--- src/rtl/pwm_pkg.sv ---
// Shared definitions for the PWM timebase counter.
//   pwm_state_t     : FSM state encoding (IDLE, RUN, PAUSE)
//   PWM_WIDTH       : default counter/period width (must match pwm_gen)
//   PWM_PRESC_WIDTH : default prescaler divider width
//   CNT_UP/CNT_DOWN : values of the up_down input
package pwm_pkg;

  typedef enum logic [1:0] {
    IDLE  = 2'd0,
    RUN   = 2'd1,
    PAUSE = 2'd2
  } pwm_state_t;

  localparam int PWM_WIDTH       = 16;
  localparam int PWM_PRESC_WIDTH = 8;

  localparam logic CNT_UP   = 1'b1;
  localparam logic CNT_DOWN = 1'b0;

endpackage

--- src/rtl/pwm_prescaler.sv ---
// Clock prescaler for the PWM timebase: produces one tick every
// presc_max+1 enabled clk cycles.
// Ports:
//   clk, rst_n : clock, asynchronous active-low reset
//   clr        : synchronous clear of the divider count (wins over en)
//   en         : count enable; when low the divider count holds
//   presc_max  : terminal value of the divider count
//   tick       : combinational, high in the cycle the count sits at presc_max
//                while enabled
module pwm_prescaler #(
  parameter int PRESC_WIDTH = 8
) (
  input  logic                   clk,
  input  logic                   rst_n,
  input  logic                   clr,
  input  logic                   en,
  input  logic [PRESC_WIDTH-1:0] presc_max,
  output logic                   tick
);

  logic [PRESC_WIDTH-1:0] presc_cnt;

  assign tick = en && (presc_cnt == presc_max);

  always_ff @(posedge clk or negedge rst_n) begin
    if (!rst_n) begin
      presc_cnt <= '0;
    end else if (clr) begin
      presc_cnt <= '0;
    end else if (en) begin
      if (tick) presc_cnt <= '0;
      else      presc_cnt <= presc_cnt + PRESC_WIDTH'(1);
    end
  end

endmodule

--- src/rtl/pwm_counter.sv ---
// Timebase counter feeding pwm_gen's count_val input. Counts 0..period
// (period+1 ticks) up or down, with a clock prescaler. period, prescale and
// up_down are shadowed: they are latched on start and on every wrap only.
// Optional build macro: PWM_CNT_ONESHOT_EN adds a shadowed one_shot input;
// when active the counter stops in IDLE after its first wrap and only
// restarts after cnt_en is seen low and then high again.
// Ports:
//   clk, rst_n  : clock, asynchronous active-low reset
//   cnt_en      : run enable; low pauses counting
//   cnt_rst     : synchronous clear back to IDLE
//   up_down     : 1 = count up, 0 = count down (shadowed)
//   period      : terminal count (shadowed)
//   prescale    : tick every prescale+1 clk cycles (shadowed)
//   one_shot    : stop after first wrap (shadowed, PWM_CNT_ONESHOT_EN only)
//   count_val   : registered count to pwm_gen
//   period_done : one-cycle pulse coincident with the wrapped count_val
//   running     : high while in RUN
module pwm_counter
  import pwm_pkg::*;
#(
  parameter int WIDTH       = PWM_WIDTH,
  parameter int PRESC_WIDTH = PWM_PRESC_WIDTH
) (
  input  logic                   clk,
  input  logic                   rst_n,
  input  logic                   cnt_en,
  input  logic                   cnt_rst,
  input  logic                   up_down,
  input  logic [WIDTH-1:0]       period,
  input  logic [PRESC_WIDTH-1:0] prescale,
`ifdef PWM_CNT_ONESHOT_EN
  input  logic                   one_shot,
`endif
  output logic [WIDTH-1:0]       count_val,
  output logic                   period_done,
  output logic                   running
);

  pwm_state_t             state;
  logic [WIDTH-1:0]       act_period;
  logic [PRESC_WIDTH-1:0] act_prescale;
  logic                   act_dir;
  logic                   tick;
  logic                   at_term;
  logic                   start_ok;
  logic                   stop_now;
  logic [WIDTH-1:0]       load_val;

  // The prescaler only advances while truly running; IDLE keeps it cleared
  // so a fresh start always begins a full prescale interval.
  pwm_prescaler #(
    .PRESC_WIDTH(PRESC_WIDTH)
  ) u_presc (
    .clk      (clk),
    .rst_n    (rst_n),
    .clr      (cnt_rst || (state == IDLE)),
    .en       ((state == RUN) && cnt_en && !cnt_rst),
    .presc_max(act_prescale),
    .tick     (tick)
  );

  // Terminal value depends on the active direction; wrapping is detected by
  // comparison so the max period never relies on arithmetic overflow.
  assign at_term = (act_dir == CNT_UP) ? (count_val == act_period)
                                       : (count_val == '0);

  // Start/reload value follows the newly latched direction and period.
  assign load_val = (up_down == CNT_UP) ? '0 : period;

`ifdef PWM_CNT_ONESHOT_EN
  logic act_one_shot;
  logic armed;

  assign start_ok = armed;
  assign stop_now = act_one_shot;

  // Armed by any cycle with cnt_en low; disarmed when a one-shot completes,
  // so holding cnt_en high cannot retrigger.
  always_ff @(posedge clk or negedge rst_n) begin
    if (!rst_n) begin
      armed        <= 1'b1;
      act_one_shot <= 1'b0;
    end else begin
      if (!cnt_en) begin
        armed <= 1'b1;
      end else if (!cnt_rst && (state == RUN) && tick && at_term && act_one_shot) begin
        armed <= 1'b0;
      end
      if (!cnt_rst && (((state == IDLE) && cnt_en && armed) ||
                       ((state == RUN) && cnt_en && tick && at_term))) begin
        act_one_shot <= one_shot;
      end
    end
  end
`else
  assign start_ok = 1'b1;
  assign stop_now = 1'b0;
`endif

  always_ff @(posedge clk or negedge rst_n) begin
    if (!rst_n) begin
      state        <= IDLE;
      count_val    <= '0;
      period_done  <= 1'b0;
      running      <= 1'b0;
      act_period   <= '0;
      act_prescale <= '0;
      act_dir      <= 1'b0;
    end else if (cnt_rst) begin
      state       <= IDLE;
      count_val   <= '0;
      period_done <= 1'b0;
      running     <= 1'b0;
    end else begin
      period_done <= 1'b0;
      unique case (state)
        IDLE: begin
          count_val <= '0;
          if (cnt_en && start_ok) begin
            act_period   <= period;
            act_prescale <= prescale;
            act_dir      <= up_down;
            count_val    <= load_val;
            state        <= RUN;
            running      <= 1'b1;
          end
        end
        RUN: begin
          if (!cnt_en) begin
            state   <= PAUSE;
            running <= 1'b0;
          end else if (tick) begin
            if (at_term) begin
              period_done  <= 1'b1;
              act_period   <= period;
              act_prescale <= prescale;
              act_dir      <= up_down;
              if (stop_now) begin
                count_val <= '0;
                state     <= IDLE;
                running   <= 1'b0;
              end else begin
                count_val <= load_val;
              end
            end else if (act_dir == CNT_UP) begin
              count_val <= count_val + WIDTH'(1);
            end else begin
              count_val <= count_val - WIDTH'(1);
            end
          end
        end
        PAUSE: begin
          // Resume without relatching shadows; counting restarts next cycle.
          if (cnt_en) begin
            state   <= RUN;
            running <= 1'b1;
          end
        end
        default: begin
          state   <= IDLE;
          running <= 1'b0;
        end
      endcase
    end
  end

endmodule

--- config.mk ---
export PLATFORM = ihp-sg13g2
export DESIGN_NAME = pwm_counter
export DESIGN_NICKNAME = d
export VERILOG_FILES = /design/src/rtl/pwm_pkg.sv /design/src/rtl/pwm_prescaler.sv /design/src/rtl/pwm_counter.sv
export SDC_FILE = /design/constraint.sdc
export NUM_CORES = 1
export LEC_CHECK = 0
export BUFFER_PORTS_ARGS = -buffer_cell sg13g2_buf_2
export CORE_MARGIN = 25
export CORE_UTILIZATION = 30
export DETAILED_ROUTE_END_ITERATION = 12
export HOLD_SLACK_MARGIN = 0.08
export PLACE_DENSITY = 0.47
export SLEW_MARGIN = 5
export SYNTH_ARGS = -nofsm -noshare
export SYNTH_HDL_FRONTEND = slang
export SYNTH_HIERARCHICAL = 1
export SYNTH_SLANG_ARGS = --single-unit
--- constraint.sdc ---
create_clock -name clk -period 2.8 [get_ports clk]
set_clock_uncertainty 0.1 [all_clocks]
set_input_delay 0.56 -clock clk [delete_from_list [all_inputs] [get_ports clk]]
set_output_delay 0.56 -clock clk [all_outputs]
set_load 0.02 [all_outputs]
## Word level (Yosys, flattened, before mapping)

Cells that the tools add are included.

| word-level totals | value |
|---|---|
| bits in latches | 0 |
| bits in read-only memories | 0 |
| memories kept | 0 |
| memory bits (writable) | 0 |
| bits in registers | 53 |
| output and inout bits | 18 |
| word-level logic and storage cells | 78 |

| operators by class | value |
|---|---|
| mux-type cells | 40 |
| multipliers | 0 |
| eq/ne operators | 12 |
| shift-type cells | 0 |
| add/subtract/negate cells | 3 |
| order comparisons | 0 |
| bitwise operators | 1 |
| div/mod/pow operators | 0 |
| reduce and logical (&&, ||, !) cells | 14 |

Operator list:

| operator | count |
|---|---|
| 16-bit two-way mux | 11 |
| 16-bit case mux with 2 select lines | 2 |
| 8-bit two-way mux | 7 |
| 16-bit by 1-bit adder with 16-bit output, second input constant | 1 |
| 16-bit == test | 1 |
| 16-bit zero test | 1 |
| 8-bit case mux with 2 select lines | 1 |
| 16-bit by 1-bit subtractor with 16-bit output, second input constant | 1 |
| 1-bit two-way mux | 13 |
| 3-bit != test, second input constant | 3 |
| 8-bit by 1-bit adder with 8-bit output, second input constant | 1 |
| 8-bit == test | 1 |
| 2-bit != test, second input constant | 4 |
| 2-bit two-way mux | 3 |
| 6-bit AND reduction | 1 |
| 1-bit case mux with 2 select lines | 2 |
| 2-bit case mux with 2 select lines | 1 |
| 2-bit nonzero test | 2 |
| 1-bit logical AND | 3 |
| 3-bit by 1-bit != test with 1-bit output, second input constant | 1 |
| 3-bit AND reduction | 1 |
| 3-bit nonzero test | 1 |
| 2-bit by 1-bit == test with 1-bit output, second input constant | 1 |
| 2-bit == test, second input constant | 1 |
| 6 further kinds | 6 |

## Depth between registers and ports, before layout

Gate-level depths: netlist of run 1.

| depth | value |
|---|---|
| word-level depth | 8 |
| gate-level depth with buffers | 13 |
| mapped depth without buffers | 11 |

## Hierarchy

Netlist of run 1, hierarchy kept.

By module, submodules not included:

| module | sequential area each (sq um) | times used | cells each | area an instance (sq um) |
|---|---|---|---|---|
| pwm_counter | 2155.5 | 1 | 298 | 5014.9 |
| pwm_prescaler | 391.9 | 1 | 52 | 869.1 |

## Least setup slack after synthesis of run 1

Ideal clock, no wire load.

| path | value |
|---|---|
| path kind | input to register |
| start | input cnt_rst |
| end | register count_val[9] |
| stages | 13 |
| path slack | 0.524 ns |
| library setup time | 0.132 ns |
| required time | 2.568 ns |
| data arrival time | 2.044 ns |
| path through | buf_1 inv_1 nand2_1 nor2_1 inv_1 nor3_2 nand2_1 a21oi_1 nor2_1 buf_1 buf_1 nand2_1 nand4_1 |

| on the way | value |
|---|---|
| longest elaborated chain between the ends | 5 |

RTL lines:

| element | line | source |
|---|---|---|
| start, declared | pwm_counter.sv:27 | `input logic cnt_rst,` |
| 1-bit zero test | pwm_counter.sv:57 | `.en ((state == RUN) && cnt_en && !cnt_rst),` |
| 1-bit logical AND | pwm_counter.sv:57 |  |
| 1-bit logical AND | pwm_prescaler.sv:23 | `assign tick = en && (presc_cnt == presc_max);` |
| via tick | pwm_counter.sv:43 | `logic tick;` |
| 3-bit != test (no source line) | - |  |
| 3-bit AND reduction (no source line) | - |  |
| end signal, assigned | pwm_counter.sv:123 | `count_val <= load_val;` |
| end signal, assigned | pwm_counter.sv:143 | `count_val <= load_val;` |
| end signal, assigned | pwm_counter.sv:146 | `count_val <= count_val + WIDTH'(1);` |
| end, declared | pwm_counter.sv:34 | `output logic [WIDTH-1:0] count_val,` |

The timed path passes the listed nets, and every way through them passes these cells.
A chain may end at the register's enable or synchronous reset.

## Worst setup path in the final report of run 1

| path | value |
|---|---|
| start | input cnt_rst |
| end | register count_val[8] |

Same word-level chain as after synthesis.

==> results of run 1 <==
==> area by class of cell <==
type                            instances  area, um2
Clock inverter                          4       21.8
Timing Repair Buffer                   79        659
Sequential cell                        52       2550
Clock buffer                            9        212
Fill cell                            1236      12400
Multi-Input combinational cell        264       2990
Inverter                               11       59.9
==> synthesized netlist by cell type <==
library cell	number	area share [%]
a21o_1	3	0.65
a21oi_1	12	1.9
a21oi_2	1	0.25
a221oi_1	2	0.49
a22oi_1	4	0.74
and2_1	4	0.62
and3_1	1	0.22
and4_1	3	0.74
buf_1	18	2.2
buf_16	2	1.5
buf_4	1	0.25
buf_8	2	0.80
dfrbpq_1	52	43
inv_1	11	1.0
mux2_1	29	8.9
nand2_1	22	2.7
nand2b_1	4	0.62
nand3_1	27	4.2
nand3b_1	13	2.8
nand4_1	31	5.7
nor2_1	25	3.1
nor2_2	1	0.19
nor2b_1	2	0.31
nor3_1	22	3.4
nor3_2	4	1.1
nor4_1	4	0.74
nor4_2	1	0.37
o21ai_1	7	1.1
or2_1	2	0.31
or3_1	3	0.65
or4_1	2	0.49
xnor2_1	30	7.4
xor2_1	5	1.2
==> flip-flops by register name, summed over array words and instances, names as in the netlist <==
| name | cells |
|---|---|
| act_dir | 1 |
| u_presc/presc_cnt | 8 |
| running | 1 |
| act_prescale | 8 |
| state | 1 |
| count_val | 16 |
| period_done | 1 |
| act_period | 16 |
==> placed cells by master (no fill, tap or decap), types with 3 or more instances in the layout <==
cell type	n
dfrbpq_1	52
nor4_1	4
nor2_1	25
xnor2_1	30
and2_1	4
a21oi_1	12
or3_1	3
nor3_1	22
nand2b_1	4
a22oi_1	4
xor2_1	5
mux2_1	29
buf_8	9
o21ai_1	7
nand3_1	27
a21o_1	3
and4_1	3
nand4_1	31
inv_1	15
buf_2	47
nor3_2	4
nand2_1	22
nand3b_1	13
buf_1	32
==> routing by layer <==
metal   vias to the layer above  global-route usage [%]  share of wire, %
Metal1                     1435                       -                 -
Metal2                     1277                    11.5                51
Metal3                       23                    8.68                48
Metal4                        0                       0              0.71
Metal5                        -                       0                 0
==> per-stage QoR <==
step,util [%],setup WS (ns)
6_report,34.3,0.443
5_1_grt,34.3,0.255
4_1_cts,34.3,0.486
3_5_place_dp,33.0,0.283
3_3_place_gp,33.0,0.361
2_1_floorplan,-,0.524
==> power breakdown <==
part	switching, mW	total, mW	internal [mW]
Clock	0.199	0.441	0.241
Combinational	0.208	0.400	0.192
Sequential	0.0646	1.22	1.15
Total	0.472	2.06	1.58
==> final timing paths <==
path	startpoint	end	slack (ns)
setup / recovery	cnt_rst	count_val[8]	0.44
setup reg to reg	act_dir	act_period[8]	0.66
hold reg to reg	act_prescale[5]	act_prescale[5]	0.22
hold / removal	act_prescale[5]	act_prescale[5]	0.22
min in group asynchronous	rst_n	act_period[12]	0.47
max in group asynchronous	rst_n	act_period[0]	1.55
==> kinds of logic (layout without fill, tap and decap cells) <==
kind of cell | Yosys count | count (layout) | share of synthesized area, %
buffers and inverters | 34 | 103 | 5.83
muxes | 29 | 29 | 8.94
AOI/OAI and AO/OA | 29 | 29 | 5.05
DFF | 52 | 52 | 43.3
and+or+nand+nor | 171 | 171 | 28.2
xor gates and xnor gates | 35 | 35 | 8.63
==> results.py, run 1 <==
metrics = {
    "route": {
        "dr.pass1.iters": 4,
        "wire_per_inst_um": 31.4,
        "drtAntennaViolNets": 0,
        "drc": 0,
        "drtIter0Drc": 149,
        "metal3WireLength_um": 6310,
        "vias": 2735,
        "metal2_length_um": 6760,
        "vias_per_cell": 6.53,
        "routed_wl_um": 13200,
        "metal4_length_um": 94,
    },
    "setup_path": {
        "critPathKind": "input port to register",
        "critPathRequiredTime_ns": 2.75,
        "cp-start-kind": "input port",
        "max_stage_delay_ns": 0.19,
        "reg2reg_depth": 7,
        "arrival_ns": 2.31,
        "crit_cells": 13,
        "crit_buf_inv": 5,
        "crit_slowest_cell": "nor2_1",
        "crit_fanout": 8,
        "crit_family": "simple AND/OR/NAND/NOR gates",
        "endpoint_kind": "register",
        "path_cells": "buf_2 -> inv_1 -> nand2_1 -> nor2_1 -> inv_1 -> nor3_2 -> nand2_1 -> a21oi_1 -> nor2_1 -> buf_2 -> buf_1 -> nand3_1 -> nand4_1",
    },
    "sta": {
        "timing.fmax_mhz": 424,
        "fanout_violations": 0,
        "finalSetupTns_ns": 0,
        "setup_viol": 0,
        "relSlewSlack_pct": 82.2,
        "hold_viol": 0,
        "min_period_over_period_pct": 84.2,
        "finalCriticalPeriod_ns": 2.36,
        "hold_ws_ns": 0.223,
        "maxSlewViolCount": 0,
        "worst_pin_slew_ns": 0.445,
        "rsz0062_at_grt": "no",
    },
    "placement": {
        "hpwl_um": 10300,
        "dp.cells": 406,
        "port_buffers": 46,
        "gp_congestion": 0.491,
        "place_area_um2": 6260,
    },
    "global_routing": {
        "gr-total-overflow": 0,
        "antenna_found_initial": 0,
        "grt_pass1_vias": 3013,
        "grt_pass1_wl_um": 20300,
        "grt_max_degree": 9,
        "grt_util_all_layers_pct": 4.97,
    },
    "layout": {
        "final_cells": 419,
        "fin_nets": 446,
        "area_growth_pct": 10.4,
        "design_area_um2": 6490,
        "antenna_cells": 0,
        "drive_above_1_share_pct": 15.0,
    },
    "die": {
        "die_w_um": 190,
        "core_area_um2": 18900,
        "initial_core_util_pct": 31.1,
        "rows": 36,
        "die-height_um": 190,
        "dieArea_um2": 36100,
        "num_tap_cells": 0,
        "ios": 47,
    },
    "clock_network": {
        "ctsResizeCount": 0,
        "clk_root_buffer_cell": "buf_8",
        "clk_path_buf_depth": 2,
        "cts_max_level": 3,
        "holdBufCountCts": 0,
        "cts_made_buffers": 9,
        "cts_tree": "done",
        "insertion_delay_ns": 0.18,
        "clkTransAtPathRegs_ns": 0.03,
        "clock-sinks": 52,
        "postCtsSetupRepairBufs": 0,
    },
    "power": {
        "peakVddDrop_mv": 2.37,
        "p_leak_nw": 805,
        "power_mw": 2.06,
        "power_density_nw_per_um2": 317,
    },
    "yosys": {
        "syn_area_per_cell_um2": 16.8,
        "synth.yosys.warnings": 4,
        "syn_nets": 379,
        "syn_inst": 350,
        "yosysUniqueCellTypes": 33,
        "ys_seq_area_share_pct": 43.3,
        "synth_area_um2": 5880,
        "synth_seq_cells": 52,
    },
    "job": {
        "cap_violations": 0,
    },
    "status": {
        "status": "finished, final reports clean",
    },
    "worst_hold_path": {
        "hp-class": "register to register",
        "hold_depth": 1,
    },
}
(Power assumes the default switching activity.)
==> run 2: changes to the inputs <==
Settings changed: PLACE_DENSITY 0.47 to 0.49.
Clock period 2.8 ns to 2 ns, I/O delays scaled along.
==> run 2 against run 1 <==
Compared with the run above: flip-flop and latch count stayed put; global-route usage did not move; worst hold slack improved by 0.0014 ns; largest power group unchanged; critical endpoint is now count_val[4]; highest routed layer unchanged; sequential share of layout area is 1.1 points lower.
==> results.py, run 2 (synthesis results as in run 1) <==
metrics = {
    "layout": {
        "antenna_cells": 0,
        "reg.largest.list": "act_period (16), count_val (16)",
        "area_growth_pct": 13.6,
        "final_cell_mix": "52 x dfrbpq_1, 51 x buf_2, 50 x buf_1, 31 x nand4_1, 30 x xnor2_1",
        "design_area_um2": 6680,
        "final_common_cell": "dfrbpq_1",
        "final_cells": 442,
        "drive_above_1_share_pct": 15.8,
        "fin_nets": 469,
    },
    "die": {
        "die-height_um": 190,
        "rows": 36,
        "initial_core_util_pct": 31.1,
        "ios": 47,
        "dieArea_um2": 36100,
        "num_tap_cells": 0,
        "core_area_um2": 18900,
        "die_w_um": 190,
    },
    "clock_network": {
        "cts_tree": "done",
        "clkTransAtPathRegs_ns": 0.03,
        "clock-sinks": 52,
        "cts_made_buffers": 9,
        "clk_root_buffer_cell": "buf_8",
        "insertion_delay_ns": 0.18,
        "clk_path_buf_depth": 2,
        "cts_max_level": 3,
    },
    "route": {
        "routed_wl_um": 13100,
        "drtIter0Drc": 134,
        "drc": 0,
        "vias": 2806,
        "drtAntennaViolNets": 0,
        "wire_per_inst_um": 29.7,
        "dr.pass1.iters": 5,
        "vias_per_cell": 6.35,
    },
    "setup_path": {
        "crit_fanout": 8,
        "cp-start-kind": "register",
        "critPathKind": "register to register",
        "arrival_ns": 1.72,
        "critPathRequiredTime_ns": 1.95,
        "endpoint_kind": "register",
    },
    "placement": {
        "dp_slack_ns": 0.151,
        "port_buffers": 46,
        "dp.cells": 425,
        "place_area_um2": 6420,
        "hpwl_um": 10400,
        "gp_congestion": 0.495,
    },
    "global_routing": {
        "top_usage_layer": "Metal2",
        "antenna_found_initial": 0,
        "use_metal2_pct": 11.8,
        "grt_pass1_vias": 2993,
        "globalRoutemetal3Util_pct": 8.41,
        "grt_max_degree": 9,
        "metal4_usage_pct": 0,
        "grt_util_all_layers_pct": 4.97,
        "grt_pass1_wl_um": 20300,
        "gr-total-overflow": 0,
    },
    "power": {
        "p_leak_nw": 787,
        "peakVddDrop_mv": 4.99,
        "power_mw": 2.89,
        "power_density_nw_per_um2": 433,
    },
    "sta": {
        "finalSetupTns_ns": 0,
        "setup_viol": 0,
        "finalCriticalPeriod_ns": 1.76,
        "timing.fmax_mhz": 568,
        "fanout_violations": 0,
        "min_period_over_period_pct": 88.0,
        "maxSlewViolCount": 0,
        "worst_pin_slew_ns": 0.468,
        "relSlewSlack_pct": 81.3,
        "hold_viol": 0,
        "rsz0062_at_grt": "no",
        "setup_ws_ns": 0.240,
    },
    "status": {
        "status": "finished, final reports clean",
    },
    "job": {
        "cap_violations": 0,
    },
    "worst_hold_path": {
        "hp-class": "register to register",
    },
}
[run 2: cell types whose count changed in the layout (fill, tap and decap cells not counted)]
cell and change:
nor2_1 -1, a21oi_1 -1, a21oi_2 +1, buf_2 +4, buf_1 +18, buf_4 +1, nor2_2 +1
[run 2: path summary, 6_finish.rpt]
kind                                       from         endpoint  slack (ns)  depth (start not counted)
setup / recovery           u_presc/presc_cnt[1]     count_val[4]        0.24                          9
hold / removal                  act_prescale[3]  act_prescale[3]        0.22                          1
setup reg to reg           u_presc/presc_cnt[1]     count_val[4]        0.24                          9
hold reg to reg                 act_prescale[3]  act_prescale[3]        0.22                          1
max in group asynchronous                 rst_n      period_done        0.90                          3
min in group asynchronous                 rst_n   act_period[13]        0.38                          1
[run 2: through the flow]
step,util (%),hold slack (ns)
floorplan,-,0.207
global placement,33.9,0.217
detailed placement,33.9,0.219
CTS,35.1,0.228
global route,35.3,0.232
finish,35.3,0.224
[run 2: critical path, stage by stage, from the launching register on]
cell and delay [ns]:
dfrbpq_1 0.24, xnor2_1 0.12, nand4_1 0.21, nor3_2 0.16, nand2_1 0.09, a21oi_2 0.12, and3_1 0.29, buf_1 0.17
nand3b_1 0.10, nand4_1 0.05
[run 2: power breakdown]
part	switching [mW]	internal, mW
clock network	0.271	0.338
registers	0.0792	1.61
logic	0.305	0.286
[run 2: final cells by class]
class / count / area [um2]
Fill cell: 1264 / 12300
Multi-Input combinational cell: 264 / 3000
Sequential cell: 52 / 2550
Timing Repair Buffer: 102 / 840
Clock buffer: 9 / 212
Inverter: 11 / 59.9
Clock inverter: 4 / 21.8
[run 2: repair_timing]
item | 4_1_cts | 5_1_grt
resized for setup | 0 | 0
setup endpoints to repair | 0 | 8
hold buffers | 0 | 0
setup buffers | 0 | 4
[run 2: metal layers]
| metal | wire (um) | up-vias |
|---|---|---|
| Metal1 | - | 1476 |
| Metal3 | 6140 | 40 |
| Metal5 | 0 | - |
| Metal2 | 6800 | 1290 |
| Metal4 | 194 | 0 |
==> run 3: changes to the inputs <==
--- a/config.mk
+++ b/config.mk
@@ -13,3 +13,2 @@
 export PLACE_DENSITY = 0.49
-export SLEW_MARGIN = 5
 export SYNTH_ARGS = -nofsm -noshare
--- a/constraint.sdc
+++ b/constraint.sdc
@@ -4,2 +4,2 @@
 set_output_delay 0.4 -clock clk [all_outputs]
-set_load 0.02 [all_outputs]
+set_load 0.1 [all_outputs]
==> run 3 against run 2 <==
Compared with the run above: worst hold slack got worse by 0.0010 ns; cell count fell by 1.4%; core utilization down 0.12 points; register-to-register slack lost 0.03 ns; non-clock buffer count shrank 9; design area shrank 0.33%; combinational power up 13%; die area did not move; via count decreased by 0.61%; critical endpoint is now act_period[6].
==> results.py, run 3 (synthesis results as in run 1) <==
metrics = {
    "status": {
        "status": "finished, final reports clean",
    },
    "placement": {
        "gp_congestion": 0.496,
        "hpwl_um": 10300,
        "port_buffers": 46,
        "dp_slack_ns": 0.187,
    },
    "clock_network": {
        "postCtsSetupRepairBufs": 0,
        "insertion_delay_ns": 0.18,
        "cts_tree": "done",
        "cts_max_level": 3,
        "clk_root_buffer_cell": "buf_8",
        "clk_path_buf_depth": 2,
        "cts_made_buffers": 9,
        "clkTransAtPathRegs_ns": 0.03,
        "ctsResizeCount": 0,
        "holdBufCountCts": 0,
        "clock-sinks": 52,
    },
    "layout": {
        "reg.largest.list": "act_period (16), count_val (16)",
        "antenna_cells": 0,
        "final_common_cell": "dfrbpq_1",
        "drive_above_1_share_pct": 16.7,
        "area_growth_pct": 13.2,
        "fin_nets": 460,
        "final_cell_mix": "51 x dfrbpq_1, 50 x buf_2, 42 x buf_1, 31 x nand4_1, 30 x xnor2_1",
        "fillerInstances": 1271,
    },
    "global_routing": {
        "grt_max_degree": 9,
        "grt_pass1_vias": 2957,
        "gr-total-overflow": 0,
        "grt_pass1_wl_um": 20200,
        "antenna_found_initial": 0,
        "grt_util_all_layers_pct": 4.96,
    },
    "sta": {
        "fanout_violations": 0,
        "worst_pin_slew_ns": 0.511,
        "rsz0062_at_grt": "no",
        "finalSetupTns_ns": 0,
        "timing.fmax_mhz": 558,
        "maxSlewViolCount": 0,
        "min_period_over_period_pct": 89.5,
        "finalCriticalPeriod_ns": 1.79,
        "hold_viol": 0,
        "setup_ws_ns": 0.209,
        "setup_viol": 0,
        "relSlewSlack_pct": 79.6,
    },
    "route": {
        "routed_wl_um": 13100,
        "vias_per_cell": 6.40,
        "drtIter0Drc": 126,
        "dr.pass1.iters": 4,
        "wire_per_inst_um": 30.0,
        "metal2_length_um": 6590,
        "drtAntennaViolNets": 0,
        "metal3WireLength_um": 6210,
        "drc": 0,
        "vias": 2789,
        "metal4_length_um": 282,
    },
    "power": {
        "p_leak_nw": 787,
        "switching_power_mw": 0.739,
        "comb_power_share_pct": 22.3,
        "internal_power_mw": 2.25,
        "power.share.clock_pct": 21.2,
        "seqPwrFrac_pct": 56.6,
        "power_density_nw_per_um2": 449,
        "swShare_pct": 24.7,
        "peakVddDrop_mv": 3.04,
    },
    "worst_hold_path": {
        "hp-class": "register to register",
        "hold_end": "act_prescale[0]",
        "hold_start": "act_prescale[0]",
        "hold_depth": 1,
    },
    "die": {
        "dieArea_um2": 36100,
        "core_area_um2": 18900,
        "num_tap_cells": 0,
        "die-height_um": 190,
        "ios": 47,
        "rows": 36,
        "die_w_um": 190,
        "initial_core_util_pct": 31.1,
    },
    "setup_path": {
        "rrSetupSlack_ns": 0.21,
        "r2r-start": "count_val[5]",
        "crit_fanout": 8,
        "critPathRequiredTime_ns": 1.96,
        "crit_start": "count_val[5]",
        "reg2reg_depth": 7,
        "cp-start-kind": "register",
        "endpoint_kind": "register",
        "arrival_ns": 1.75,
        "regToRegEndpoint": "act_period[6]",
        "critPathKind": "register to register",
    },
    "job": {
        "cap_violations": 0,
    },
}
run 3: worst max-delay path, stage by stage (launching register included):
cell,delay [ns]
dfrbpq_1,0.24
nor3_1,0.19
nand3_1,0.24
nor2_2,0.17
a22oi_1,0.15
a21oi_2,0.18
buf_2,0.21
mux2_1,0.19
run 3: through the flow:
| stage | instance area (um2) | hold WS, ns | instances | util, % | total power [mW] |
|---|---|---|---|---|---|
| floorplan | 5900 | 0.207 | 350 | - | 2.21 |
| global placement | 6410 | 0.217 | 420 | 33.8 | 2.37 |
| detailed placement | 6410 | 0.219 | 420 | 33.8 | 2.38 |
| CTS | 6660 | 0.228 | 436 | 35.2 | 3.02 |
| global route | 6660 | 0.235 | 436 | 35.2 | 3.13 |
| finish | 6660 | 0.223 | 436 | 35.2 | 2.99 |
run 3: worst max-delay path by stage:
stage                           end  slack, ns
floorplan           act_prescale[2]       0.01
global placement      count_val[14]       0.22
detailed placement    count_val[14]       0.19
CTS                   act_period[6]       0.20
global route           count_val[9]       0.08
finish                act_period[6]       0.21
run 3: power by group through the flow:
stage               combinational (mW)  sequential, mW  clock (mW)
finish                           0.665            1.69       0.633
global route                     0.730            1.71       0.691
CTS                              0.671            1.69       0.657
floorplan                        0.418            1.79           0
detailed placement               0.668            1.71           0
global placement                 0.667            1.71           0
run 3: final cells by class:
class	count	area (um2)	share of cell area [%]
inverters	11	59.9	0.899
flip-flops and latches	52	2550	38.3
multi-input cells	264	3000	45.1
clock buffers	12	234	3.51
repair buffers	93	795	11.9
clock inverters	4	21.8	0.327
run 3: per-layer routing:
metal / vias up / share of wire [%] / global-route usage, %
Metal4: 0 / 2.2 / 0.0738
Metal5: - / 0 / 0
Metal3: 45 / 47 / 8.51
Metal1: 1458 / - / -
Metal2: 1286 / 50 / 11.6
